--- config.mk ---
export PLATFORM = ihp-sg13g2
export DESIGN_NAME = fifo_skew_feeder_flat
export DESIGN_NICKNAME = d
export VERILOG_FILES = /design/src/rtl/fifo_skew_feeder_if.sv /design/src/rtl/fifo_skew_feeder.sv /design/src/flat_wrapper.sv
export SDC_FILE = /design/constraint.sdc
export NUM_CORES = 1
export LEC_CHECK = 0
export BUFFER_PORTS_ARGS = -buffer_cell sg13g2_buf_2
export CAP_MARGIN = 25
export CORE_UTILIZATION = 37
export DETAILED_ROUTE_END_ITERATION = 6
export HOLD_SLACK_MARGIN = 0.05
export PLACE_DENSITY_LB_ADDON = 0.05
export RECOVER_POWER = 100
export SETUP_SLACK_MARGIN = 0.3
export SYNTH_ARGS = -nofsm -noshare
export SYNTH_HDL_FRONTEND = slang
export SYNTH_SLANG_ARGS = --single-unit
--- constraint.sdc ---
create_clock -name s_clk -period 3.2 [get_ports s_clk]
set_input_delay 0.96 -clock s_clk [delete_from_list [all_inputs] [get_ports s_clk]]
set_output_delay 0.96 -clock s_clk [all_outputs]
set_load 0.02 [all_outputs]
--- src/rtl/fifo_skew_feeder_if.sv ---
// fifo_skew_if: bus between FIFO bank, skew feeder and systolic array
interface fifo_skew_if #(
  parameter int array_size = 9,
  parameter int data_size = 8,
  parameter int len_width = 8
);
  logic start;
  logic [len_width-1:0] length;
  logic [array_size-1:0] fifo_empty;
  logic [array_size*data_size-1:0] fifo_data;
  logic [array_size-1:0] fifo_r_en;
  logic [array_size*data_size-1:0] a_out;
  logic [array_size-1:0] a_valid;
  logic busy;
  logic done;
  modport master (
    output start, length, fifo_empty, fifo_data,
    input fifo_r_en, a_out, a_valid, busy, done
  );
  modport slave (
    input start, length, fifo_empty, fifo_data,
    output fifo_r_en, a_out, a_valid, busy, done
  );
endinterface

--- src/rtl/fifo_skew_feeder.sv ---
// fifo_skew_feeder: skewed lock-step reader from a FIFO bank into a systolic array
module fifo_skew_feeder #(
  parameter int array_size = 9,
  parameter int data_size = 8,
  parameter int len_width = 8
) (
  input logic s_clk,
  input logic clear,
  fifo_skew_if.slave bus
);
  localparam int tw = $clog2((1 << len_width) + array_size);
  localparam logic [1:0] idle = 2'd0;
  localparam logic [1:0] run = 2'd1;
  localparam logic [1:0] drain = 2'd2;
  localparam logic [1:0] fin = 2'd3;
  logic [1:0] state, nxt;
  logic [tw-1:0] t, last;
  logic [len_width-1:0] len_q;
  logic flush, stall;
  logic [array_size-1:0] active, r_en, rd_d1;
  logic [array_size*data_size-1:0] keep;
  for (genvar g = 0; g < array_size; g++) begin : g_lane
    assign active[g] = t >= tw'(g) && t < tw'(g) + tw'(len_q);
    assign keep[g*data_size +: data_size] = {data_size{rd_d1[g]}};
  end
  assign last = tw'(len_q) + tw'(array_size - 2);
  assign stall = |(active & bus.fifo_empty);
  assign r_en = (state == run && !stall) ? active : '0;
  assign bus.fifo_r_en = r_en;
  // next state: zero-length jobs skip straight to the completion pulse
  always_comb begin
    nxt = state == idle ? (bus.start ? (bus.length != '0 ? run : fin) : idle) :
          state == run ? ((!stall && t == last) ? drain : run) :
          state == drain ? (flush ? fin : drain) : idle;
  end
  // control: state, step counter (frozen on stall), drain counter and status flags
  always_ff @(posedge s_clk) begin
    if (clear) begin
      state <= idle;
      t <= '0;
      len_q <= '0;
      flush <= 1'b0;
      bus.busy <= 1'b0;
      bus.done <= 1'b0;
    end else begin
      state <= nxt;
      flush <= state == drain && !flush;
      bus.busy <= nxt != idle;
      bus.done <= nxt == fin;
      if (state == idle) begin
        t <= '0;
        if (bus.start) len_q <= bus.length;
      end else if (state == run && !stall) t <= t + 1'b1;
    end
  end
  // read pipeline: FIFO data is valid the cycle after its read and is registered out then
  always_ff @(posedge s_clk) begin
    if (clear) begin
      rd_d1 <= '0;
      bus.a_valid <= '0;
      bus.a_out <= '0;
    end else begin
      rd_d1 <= r_en;
      bus.a_valid <= rd_d1;
      bus.a_out <= bus.fifo_data & keep;
    end
  end
endmodule

--- src/flat_wrapper.sv ---
// flat-port wrapper written by rule: the top's interface ports become plain ports
module fifo_skew_feeder_flat 
#(
  parameter int array_size = 9,
  parameter int data_size = 8,
  parameter int len_width = 8
)
  (s_clk, clear, bus_start, bus_length, bus_fifo_empty, bus_fifo_data, bus_fifo_r_en, bus_a_out, bus_a_valid, bus_busy, bus_done);
  fifo_skew_if #(.array_size(array_size), .data_size(data_size), .len_width(len_width)) bus_i ();
  input logic s_clk;
  input logic clear;
  input wire logic [$bits(bus_i.start)-1:0] bus_start;
  input wire logic [$bits(bus_i.length)-1:0] bus_length;
  input wire logic [$bits(bus_i.fifo_empty)-1:0] bus_fifo_empty;
  input wire logic [$bits(bus_i.fifo_data)-1:0] bus_fifo_data;
  output wire logic [$bits(bus_i.fifo_r_en)-1:0] bus_fifo_r_en;
  output wire logic [$bits(bus_i.a_out)-1:0] bus_a_out;
  output wire logic [$bits(bus_i.a_valid)-1:0] bus_a_valid;
  output wire logic [$bits(bus_i.busy)-1:0] bus_busy;
  output wire logic [$bits(bus_i.done)-1:0] bus_done;
  assign bus_i.start = bus_start;
  assign bus_i.length = bus_length;
  assign bus_i.fifo_empty = bus_fifo_empty;
  assign bus_i.fifo_data = bus_fifo_data;
  assign bus_fifo_r_en = bus_i.fifo_r_en;
  assign bus_a_out = bus_i.a_out;
  assign bus_a_valid = bus_i.a_valid;
  assign bus_busy = bus_i.busy;
  assign bus_done = bus_i.done;
  fifo_skew_feeder #(.array_size(array_size), .data_size(data_size), .len_width(len_width)) u_core (.s_clk(s_clk), .clear(clear), .bus(bus_i));
endmodule
# After elaboration in Yosys (flattened, before gate mapping)
# Index checks and enable logic that the tools add are counted.
classes:
  add_sub_neg: 9
  n_mul: 0
  n_div: 0
  magnitude_cmp: 17
  n_eq_ne: 4
  shifts: 0
  n_mux: 8
  bitwise: 2
  reduce_logical: 19
op_table:
  columns: ["op", "n"]
  rows:
  - ["AND 72 bit", 1]
  - ["less-than comparator 9 bit", 8]
  - ["adder 3 x 8 -> 9 bit, first input constant", 4]
  - [">= comparator 9 x 3 -> 1 bit, second input constant", 4]
  - ["adder 2 x 8 -> 9 bit, first input constant", 2]
  - [">= comparator 9 x 2 -> 1 bit, second input constant", 2]
  - ["two-way mux 2 bit", 6]
  - ["logical AND 1 bit", 11]
  - ["adder 1 x 8 -> 9 bit, first input constant", 1]
  - ["adder 4 x 8 -> 9 bit, first input constant", 1]
  - ["adder 9 x 1 -> 9 bit, second input constant", 1]
  - ["AND 9 bit", 1]
  - ["== test 9 bit", 1]
  - [">= comparator 9 x 1 -> 1 bit, second input constant", 1]
  - [">= comparator 9 x 4 -> 1 bit, second input constant", 1]
  - ["less-than comparator 9 x 8 -> 1 bit", 1]
  - ["two-way mux 9 bit", 1]
  - ["OR reduction 9 bit", 1]
  - ["nonzero test 8 bit", 1]
  - ["== test 2 bit, second input constant", 2]
  - ["== test 2 x 1 -> 1 bit, second input constant", 1]
  - ["zero test 1 bit", 2]
  - ["zero test 2 bit", 1]
  - ["AND reduction 2 bit", 1]
  - ["other kinds (3)", 3]
word_totals:
  reg_bits: 112
  latch_bits: 0
  ramBits: 0
  mem_bits_ro: 0
  out_inout_bits: 92
  wordCells: 68
  memories: 0

# Logic depth before layout (Yosys ltp)
# Gate-level depths: netlist (run 1).
logic_depth:
  word_depth: 11
  ltp_mapped: 15
  depth_no_buf: 10

# Worst setup path before layout (run 1)
# Ideal clock, no wire load.
synth_timing:
  path_type: "input to output"
  from: "input port bus_fifo_empty[4]"
  to: "output port bus_fifo_r_en[0]"
  arrival_ns: 2.039
  setup_slack_ns: 0.201
  path_stages: 8
  cell_sequence: "inv_1 -> nor3_1 -> a221oi_1 -> nand4_1 -> or4_1 -> buf_1 -> buf_2 -> nor3_1"
synth_via:
  elab_chain_len: 5
synth_lines:
  columns: ["item", "line", "rtl"]
  rows:
  - ["start, declared", "flat_wrapper.sv:14", "input wire logic [$bits(bus_i.fifo_empty)-1:0] bus_fifo_empty;"]
  - ["AND 9 bit", "fifo_skew_feeder.sv:27", "assign stall = |(active & bus.fifo_empty);"]
  - ["OR reduction 9 bit", "fifo_skew_feeder.sv:27", null]
  - ["zero test 1 bit", "fifo_skew_feeder.sv:28", "assign r_en = (state == run && !stall) ? active : '0;"]
  - ["logical AND 1 bit", "fifo_skew_feeder.sv:28", null]
  - ["two-way mux 9 bit", "fifo_skew_feeder.sv:28", null]
  - ["end, declared", "flat_wrapper.sv:16", "output wire logic [$bits(bus_i.fifo_r_en)-1:0] bus_fifo_r_en;"]
# No other way between the ends.

# Worst setup path in the final report (run 1)
layout_timing:
  from: "register u_core.len_q[4]"
  to: "register u_core.state[1]"
layout_via:
  elab_chain_len: 10
layout_lines:
  columns: ["item", "line", "rtl"]
  rows:
  - ["start, declared", "fifo_skew_feeder.sv:18", "logic [len_width-1:0] len_q;"]
  - ["start signal, assigned", "fifo_skew_feeder.sv:52", "if (bus.start) len_q <= bus.length;"]
  - ["adder 1 x 8 -> 9 bit, or another cell as far along", "fifo_skew_feeder.sv:23", "assign active[g] = t >= tw'(g) && t < tw'(g) + tw'(len_q);"]
  - ["less-than comparator 9 bit", "fifo_skew_feeder.sv:23", null]
  - ["logical AND 1 bit", "fifo_skew_feeder.sv:23", null]
  - ["AND 9 bit", "fifo_skew_feeder.sv:27", null]
  - ["OR reduction 9 bit", "fifo_skew_feeder.sv:27", null]
  - ["zero test 1 bit", "fifo_skew_feeder.sv:33", "state == run ? ((!stall && t == last) ? drain : run) :"]
  - ["logical AND 1 bit *", "fifo_skew_feeder.sv:33", null]
  - ["two-way mux 2 bit * (2 in series)", "fifo_skew_feeder.sv:33", null]
  - ["two-way mux 2 bit *", "fifo_skew_feeder.sv:32", "nxt = state == idle ? (bus.start ? (bus.length != '0 ? run : fin) : idle) :"]
  - ["end signal, assigned", "fifo_skew_feeder.sv:39", "state <= idle;"]
  - ["end signal, assigned", "fifo_skew_feeder.sv:46", "state <= nxt;"]
  - ["end, declared", "fifo_skew_feeder.sv:16", "logic [1:0] state, nxt;"]
# Mark *: on every way between the ends. The rest lies on a longest branch, timed or not.
# A chain may end at the register's enable or synchronous reset.

==> flow_summary.toml, run 1 <==
[run_status]
outcome = "complete, but fails checks"
violations = "max-fanout violations, negative setup slack"

[floorplanning]
die_area_um2 = 47700
core_um2 = 33200
die_y_um = 218
start_util_pct = 37.5
io_pins = 184
die_x_um = 218
core.rowCount = 48
n_tap_cell = 0

[route]
drtIter0Drc = 473
wl_per_cell_um = 26.5
top_layer_used = "Metal5"
drc = 0
vias = 7174
wl_metal2_um = 16600
drt-total-wl_um = 33700
wl_metal4_um = 2020
dr.pass1.iters = 4
drtAntennaViolNets = 0
metal3WireLength_um = 15100
via_per_inst = 5.64

[global_route]
grt_pass1_vias = 7062
grt_max_degree = 17
grtUsageTotal_pct = 9.15
grt_pass1_wl_um = 49600
overflow = 0
antenna_found_initial = 0

[timing]
drv_fanout = 1
setup_viol = 11
finalMaxSlewViolations = 0
worst_slew_pin_slew_ps = 308
fmax_mhz = 275
slew_headroom_pct = 87.7
fin_skew_ps = 30.9
rsz0062_at_grt = "true"
worst_slack_ps = -441
post-route-period-util_pct = 114
fin_crit_ps = 3640
hold_violations = 0

[synth]
synthFlopType = "dfrbpq_1"
synthTopCellsByCount = "112 x dfrbpq_1, 90 x and2_1, 70 x nor2_1, 65 x o21ai_1, 56 x a21oi_1"
synthMostInstantiatedCell = "dfrbpq_1"
ys_seq_area_share_pct = 44.1
synth_top_cell_by_area = "dfrbpq_1"
syn_area_um2 = 12400
synth_seq_cells = 112
avgSynthCellArea_um2 = 15.4
synth_area_leaders = "dfrbpq_1 44%, and2_1 6.6%, o21ai_1 4.7%, nor2_1 4.1%, a21oi_1 4.1%"
yosys_warnings = 1
synth_top_area_share_pct = 44.1
syn_inst = 805
yosysUniqueCellTypes = 40

[layout]
utilization_pct = 50.7
n_antenna_cell = 0
fill_cells = 2037
area_growth_pct = 35.3
layout-drive-gt1-share_pct = 18.6
stdcell_area_um2 = 16800
final_nets = 1365

[clock_tree]
cts_tree = "done"
clock_sinks = 112
cts-buffers-inserted = 17
htreeDepth = 4
clock_latency_ps = 320
path_clk_slew_ps = 30
root_buffer = "buf_8"
clockBufferDepth = 2
cts_hold_buf = 0

[critical_path]
cp-end-kind = "flop"
crit_slowest_cell = "nand4_1"
critical-path-top-delay-family = "buffers and inverters"
cp-startpoint = "u_core.len_q[4]"
r2r_slack_ps = -440
path_max_fanout = 4
critPathKind = "flop to flop"
rr_worst_depth = 41
worst-path-buf-inv = 34
r2r-start = "u_core.len_q[4]"
worstPathRequired_ps = 3390
worstPathArrival_ps = 3830
crit_end = "u_core.state[1]"
path_common_cell = "buf_1"
worstReg2RegEnd = "u_core.state[1]"
cp_num_cells = 41
startpoint_type = "flop"
slowest_delay_ps = 270

[place]
dp_hpwl_um = 26600
placed_area_um2 = 14900
place_ws_ps = 67.3
place_congestion = 0.524
numPortBuffers = 183

[pwr]
power.total_mw = 3.39
power.density_nw_per_um2 = 202
max-vdd-ir-drop_uv = 5230
power_leakage_nw = 1100

[job]
max_cap_viol_count = 0

[hold_path]
hold_class = "flop to flop"
==> power by group <==
| group | switching (mW) | internal (mW) |
|---|---|---|
| logic | 0.180 | 0.147 |
| clock network | 0.391 | 0.750 |
| registers | 0.00908 | 1.91 |
| total | 0.580 | 2.81 |
==> logic make-up (layout without fill, tap and decap cells) <==
group,count (synthesis),after routing,share of synthesized area (%)
AND/OR/NAND/NOR,392,392,29.5
XOR/XNOR,22,22,2.57
multiplexers,7,7,1.02
other,1,112,0.0584
buffers and inverters,103,458,8.83
AO/OA/AOI/OAI,168,168,13.9
flip-flops,112,112,44.1
==> layout make-up <==
| class | instances | area, um^2 | area share [%] |
|---|---|---|---|
| multi-input cells | 589 | 5980 | 35.6 |
| flip-flops and latches | 112 | 5500 | 32.7 |
| repair buffers | 415 | 3620 | 21.5 |
| tie cells | 112 | 813 | 4.83 |
| clock buffers | 17 | 749 | 4.46 |
| inverters | 26 | 149 | 0.885 |
==> sequential cells by signal, summed over array words and instances (netlist names) <==
signal,flops
u_core.bus.a_out,72
u_core.bus.a_valid,9
u_core.rd_d1,9
u_core.t,9
u_core.len_q,8
u_core.state,2
u_core.bus.busy,1
u_core.bus.done,1
u_core.flush,1
==> layer usage <==
metal	up-vias	GRT usage, %
Metal1	3681	-
Metal2	3190	21.9
Metal3	301	14.8
Metal4	2	0.739
Metal5	-	0
==> through the flow <==
step / setup TNS, ps / instances / hold WS [ps]
global route: -5700 / 1271 / 252
global placement: 0 / 1144 / 257
floorplan: 0 / 916 / 238
detailed placement: 0 / 1144 / 251
finish: -2890 / 1271 / 259
CTS: -693 / 1241 / 260
==> cells in the final DEF, fill, tap and decap left out, types with 18 or more instances in the layout <==
| cell type | count |
|---|---|
| buf_1 | 259 |
| nand2b_1 | 18 |
| nand3_1 | 30 |
| nor2_1 | 58 |
| dfrbpq_1 | 103 |
| xnor2_1 | 22 |
| a221oi_1 | 24 |
| tiehi | 112 |
| a21oi_1 | 55 |
| nand4_1 | 22 |
| nor2b_1 | 19 |
| and2_1 | 89 |
| buf_2 | 132 |
| o21ai_1 | 65 |
| buf_8 | 19 |
| nand2_1 | 45 |
| inv_1 | 22 |
==> worst min path at each step <==
stage                          startpoint               endpoint  depth (start not counted)
after floorplan              u_core.flush           u_core.flush                          1
after global placement       u_core.flush           u_core.flush                          1
after detailed placement     u_core.flush           u_core.flush                          1
after CTS                    u_core.flush           u_core.flush                          1
after global routing      u_core.rd_d1[8]  u_core.bus.a_valid[8]                          1
final                        u_core.flush           u_core.flush                          1
==> timing repair <==
item                                    CTS  global route
endpoints found under the setup margin    9            13
setup buffers                            80            30
pin swaps                                40            15
gates resized for setup                  76            26
Power figures use the tool's default switching activity.
==> inputs of run 2 (changes only) <==
Settings changed: CELL_PAD_IN_SITES_DETAIL_PLACEMENT set to 1, CELL_PAD_IN_SITES_GLOBAL_PLACEMENT set to 2, CORE_UTILIZATION 37 to 35, SLEW_MARGIN set to 10.
==> flow_summary.toml, run 2 (synthesized netlist as in run 1, its figures left out) <==
[run_status]
outcome = "complete, but fails checks"
violations = "max-fanout violations, negative setup slack"

[critical_path]
cp-end-kind = "primary output"
worstPathRequired_ps = 2240
worstPathArrival_ps = 2420
critPathKind = "flop to primary output"
startpoint_type = "flop"
path_max_fanout = 8

[global_route]
grt_most_used_layer = "Metal2"
antenna_found_initial = 0
overflow = 0
grt_use_metal4_pct = 0.226
grt_pass1_wl_um = 55400
grt_util_metal3_pct = 15.9
grtUsageTotal_pct = 9.79
grt_max_degree = 17
grt_pass1_vias = 7249
grtUsagemetal2_pct = 23.9

[clock_tree]
clock_sinks = 112
cts_hold_buf = 0
cts-buffers-inserted = 17
clock_latency_ps = 290
root_buffer = "buf_8"
clockBufferDepth = 2
path_clk_slew_ps = 30
htreeDepth = 4
cts_tree = "done"

[place]
place_congestion = 0.600
numPortBuffers = 183
placedCellCount = 1165
dp_hpwl_um = 31200

[timing]
hold_violations = 0
worst_slack_ps = -175
rsz0062_at_grt = "true"
fmax_mhz = 296
drv_fanout = 1
finalMaxSlewViolations = 0
fin_skew_ps = 5.69
post-route-period-util_pct = 105
fin_crit_ps = 3380
slew_headroom_pct = 86.0
whs_ps = 261
setup_viol = 9
worst_slew_pin_slew_ps = 351

[route]
wl_metal2_um = 19500
drtAntennaViolNets = 0
drtIter0Drc = 319
drc = 0
dr.pass1.iters = 4
vias = 6936
drt-total-wl_um = 37400
via_per_inst = 5.61
wl_metal4_um = 723
wl_per_cell_um = 30.2
metal3WireLength_um = 17100

[pwr]
swShare_pct = 17.0
pwr-share-seq_pct = 57.1
power_leakage_nw = 1120
comb_power_share_pct = 9.3
max-vdd-ir-drop_uv = 3820
clockPowerShare_pct = 33.7
p_switching_uw = 571
internal_power_mw = 2.79
power.total_mw = 3.37
power.density_nw_per_um2 = 204

[layout]
layout.cells.non_filler = 1237
largest_register_ffs = 72
final_nets = 1331
n_antenna_cell = 0
area_growth_pct = 32.4
top_register = "u_core.bus.a_out"
fill_cells = 2537
layout-drive-gt1-share_pct = 17.5
final_cell_mix = "236 x buf_1, 123 x buf_2, 112 x tiehi"
final_common_cell = "buf_1"

[floorplanning]
core_um2 = 34900
n_tap_cell = 0
die_y_um = 223
die_x_um = 223
die_area_um2 = 49900
io_pins = 184
core.rowCount = 49
start_util_pct = 35.7

[hold_path]
hold_class = "flop to flop"

[job]
max_cap_viol_count = 0
==> run 2: metal layers <==
layer,up-vias,part of all wire (%)
Metal1,3609,-
Metal3,98,46
Metal5,-,0
Metal4,0,1.9
Metal2,3229,52
==> run 2: worst paths after layout <==
check | from | endpoint | cells after the start | slack (ps)
setup / recovery | u_core.len_q[3] | bus_fifo_r_en[0] | 14 | -180
hold reg to reg | u_core.flush | u_core.flush | 1 | 260
setup reg to reg | u_core.len_q[3] | u_core.rd_d1[0] | 17 | 520
hold / removal | u_core.flush | u_core.flush | 1 | 260
==> run 2: layout make-up <==
type	count	area, um^2	area share, %
inverters	26	151	0.915
tie cells	112	813	4.94
repair buffers	381	3330	20.2
multi-input cells	589	5920	35.9
flip-flops and latches	112	5500	33.4
clock buffers	17	749	4.55
==> run 2: power by group through the flow <==
stage	logic [mW]	registers [mW]	clock network [mW]
CTS	0.297	1.92	1.16
detailed placement	0.273	1.94	0
floorplan	0.178	1.93	0
finish	0.312	1.92	1.13
global placement	0.272	1.94	0
global route	0.341	1.92	1.21
==> run 2: repair_timing <==
action / in CTS / in global routing
setup buffers: 38 / 17
pin swaps: 27 / 18
endpoints found under the hold margin: 0 / 0
gates resized for setup: 52 / 14
endpoints found under the setup margin: 9 / 10
==> run 2: critical path, stage by stage (launching register included) <==
cell and delay [ps]:
dfrbpq_2 230, buf_8 100, nand4_1 180, buf_1 130, nor4_2 120, a21oi_1 60, a221oi_1 150, buf_2 130
o21ai_1 130, a221oi_1 220, o21ai_1 110, or4_1 250, buf_8 110, nor3_2 90, buf_2 120
==> run 2: stage by stage <==
stage	TNS, ps	setup slack [ps]	utilization (%)	instance area (um^2)
2_1_floorplan	0	300	-	13300
3_3_place_gp	0	41.5	43.4	15100
3_5_place_dp	0	38.4	43.4	15100
4_1_cts	-499	-85.1	47.0	16400
5_1_grt	-2570	-303	47.2	16500
6_report	-1180	-175	47.2	16500
==> inputs of run 3 (changes only) <==
Settings changed: CORE_ASPECT_RATIO set to 0.6.
==> flow_summary.toml, run 3 (synthesized netlist as in run 1, its figures left out) <==
[run_status]
outcome = "complete, but fails checks"
violations = "max-fanout violations, negative setup slack"

[clock_tree]
htreeDepth = 4
clock_sinks = 112
cts-buffers-inserted = 17
cts_tree = "done"
clock_latency_ps = 300
root_buffer = "buf_8"
cts_hold_buf = 0
clockBufferDepth = 2
path_clk_slew_ps = 30

[route]
wl_per_cell_um = 31.1
via_per_inst = 5.51
vias = 6972
drtAntennaViolNets = 0
drt-total-wl_um = 39300
drtIter0Drc = 427
drc = 0
dr.pass1.iters = 4

[timing]
drv_fanout = 1
worst_slack_ps = -305
fin_crit_ps = 3500
fin_skew_ps = 8.57
slew_headroom_pct = 87.7
hold_violations = 0
rsz0062_at_grt = "true"
worst_slew_pin_slew_ps = 308
post-route-period-util_pct = 110
fmax_mhz = 285
finalMaxSlewViolations = 0
setup_viol = 11
fin_tns_setup_ps = -2210

[critical_path]
crit_slowest_cell = "dfrbpq_2"
worstPathArrival_ps = 3690
path_common_cell = "buf_1"
path_max_fanout = 5
rr_worst_depth = 37
slowest_delay_ps = 220
worstReg2RegEnd = "u_core.state[1]"
cp-end-kind = "flop"
critPathKind = "flop to flop"
worst-path-buf-inv = 27
r2r_slack_ps = -300
startpoint_type = "flop"
worstPathRequired_ps = 3380
r2r-start = "u_core.len_q[3]"
critical-path-top-delay-family = "buffers and inverters"

[floorplanning]
core.rowCount = 38
die_area_um2 = 50400
die_y_um = 181
io_pins = 184
start_util_pct = 35.6
n_tap_cell = 0
core_um2 = 34900
die_x_um = 278

[place]
place_ws_ps = 61.2
placed_area_um2 = 15000
dp_hpwl_um = 31700
numPortBuffers = 183
place_congestion = 0.492

[layout]
layout-drive-gt1-share_pct = 20.0
regArea_um2 = 5510
area_growth_pct = 35.8
stdcell_area_um2 = 16900
final_nets = 1359
multi_input_area_um2 = 5970
fill_cells = 2539
final_common_cell = "buf_1"
top_register = "u_core.bus.a_out"
n_antenna_cell = 0
final_cell_mix = "241 x buf_1, 134 x buf_2, 112 x tiehi"
largest_register_ffs = 72

[hold_path]
min_to = "u_core.flush"
holdPathStages = 1
hold_class = "flop to flop"
hp-start = "u_core.flush"

[pwr]
power.density_nw_per_um2 = 201
max-vdd-ir-drop_uv = 2750
power_leakage_nw = 1100

[global_route]
grtUsageTotal_pct = 10.3
grt_max_degree = 17
overflow = 0
grt_pass1_vias = 7549
antenna_found_initial = 0
grt_pass1_wl_um = 57900

[job]
max_cap_viol_count = 0
==> run 3: timing repair <==
item	4_1_cts	5_1_grt
setup buffers	92	14
resized for setup	69	29
endpoints found under the setup margin	9	14
pin swaps	38	14
==> run 3: layout make-up <==
cell class,count,area share (%)
Clock buffer,17,4.44
Timing Repair Buffer,409,21.8
Inverter,26,0.871
Tie cell,112,4.82
Multi-Input combinational cell,589,35.4
Sequential cell,112,32.6
==> run 3: per-stage QoR <==
step	total power, mW	util, %	instances	hold slack (ps)
after floorplan	2.11	-	916	238
after global placement	2.21	43.0	1142	249
after detailed placement	2.21	43.0	1142	254
after CTS	3.40	48.1	1251	255
after global routing	3.50	48.4	1265	276
final	3.39	48.4	1265	261
==> run 3: worst max path at each step <==
stage / startpoint / to / slack, ps / depth (start not counted)
after floorplan: bus_fifo_empty[4] / bus_fifo_r_en[6] / 300 / 8
after global placement: u_core.len_q[1] / bus_fifo_r_en[6] / 110 / 13
after detailed placement: u_core.len_q[1] / bus_fifo_r_en[6] / 60 / 13
after CTS: u_core.len_q[3] / bus_fifo_r_en[6] / -100 / 12
after global routing: u_core.len_q[3] / u_core.state[1] / -560 / 38
final: u_core.len_q[3] / u_core.state[1] / -300 / 37
==> run 3: worst register-to-register path, delay by kind of cell, from the launching register on <==
family,cells,stage delay [ps]
buf+inv,27,1920
simple gates,8,920
flops,1,220
compound gates,1,220
xor+xnor,1,110
==> run 3: layer usage <==
metal   share of wire [%]  global-route usage (%)  wire, um  vias up
Metal3                 49                    18.4     19100      102
Metal5             0.0051                       0         2        -
Metal1                  -                       -         -     3672
Metal2                 50                    23.0     19500     3196
Metal4                1.7                       0       659        2
==> run 3: report_power, final <==
group	switching, mW	internal (mW)
Combinational	0.184	0.140
Clock	0.395	0.748
Sequential	0.00722	1.91
Total	0.587	2.80
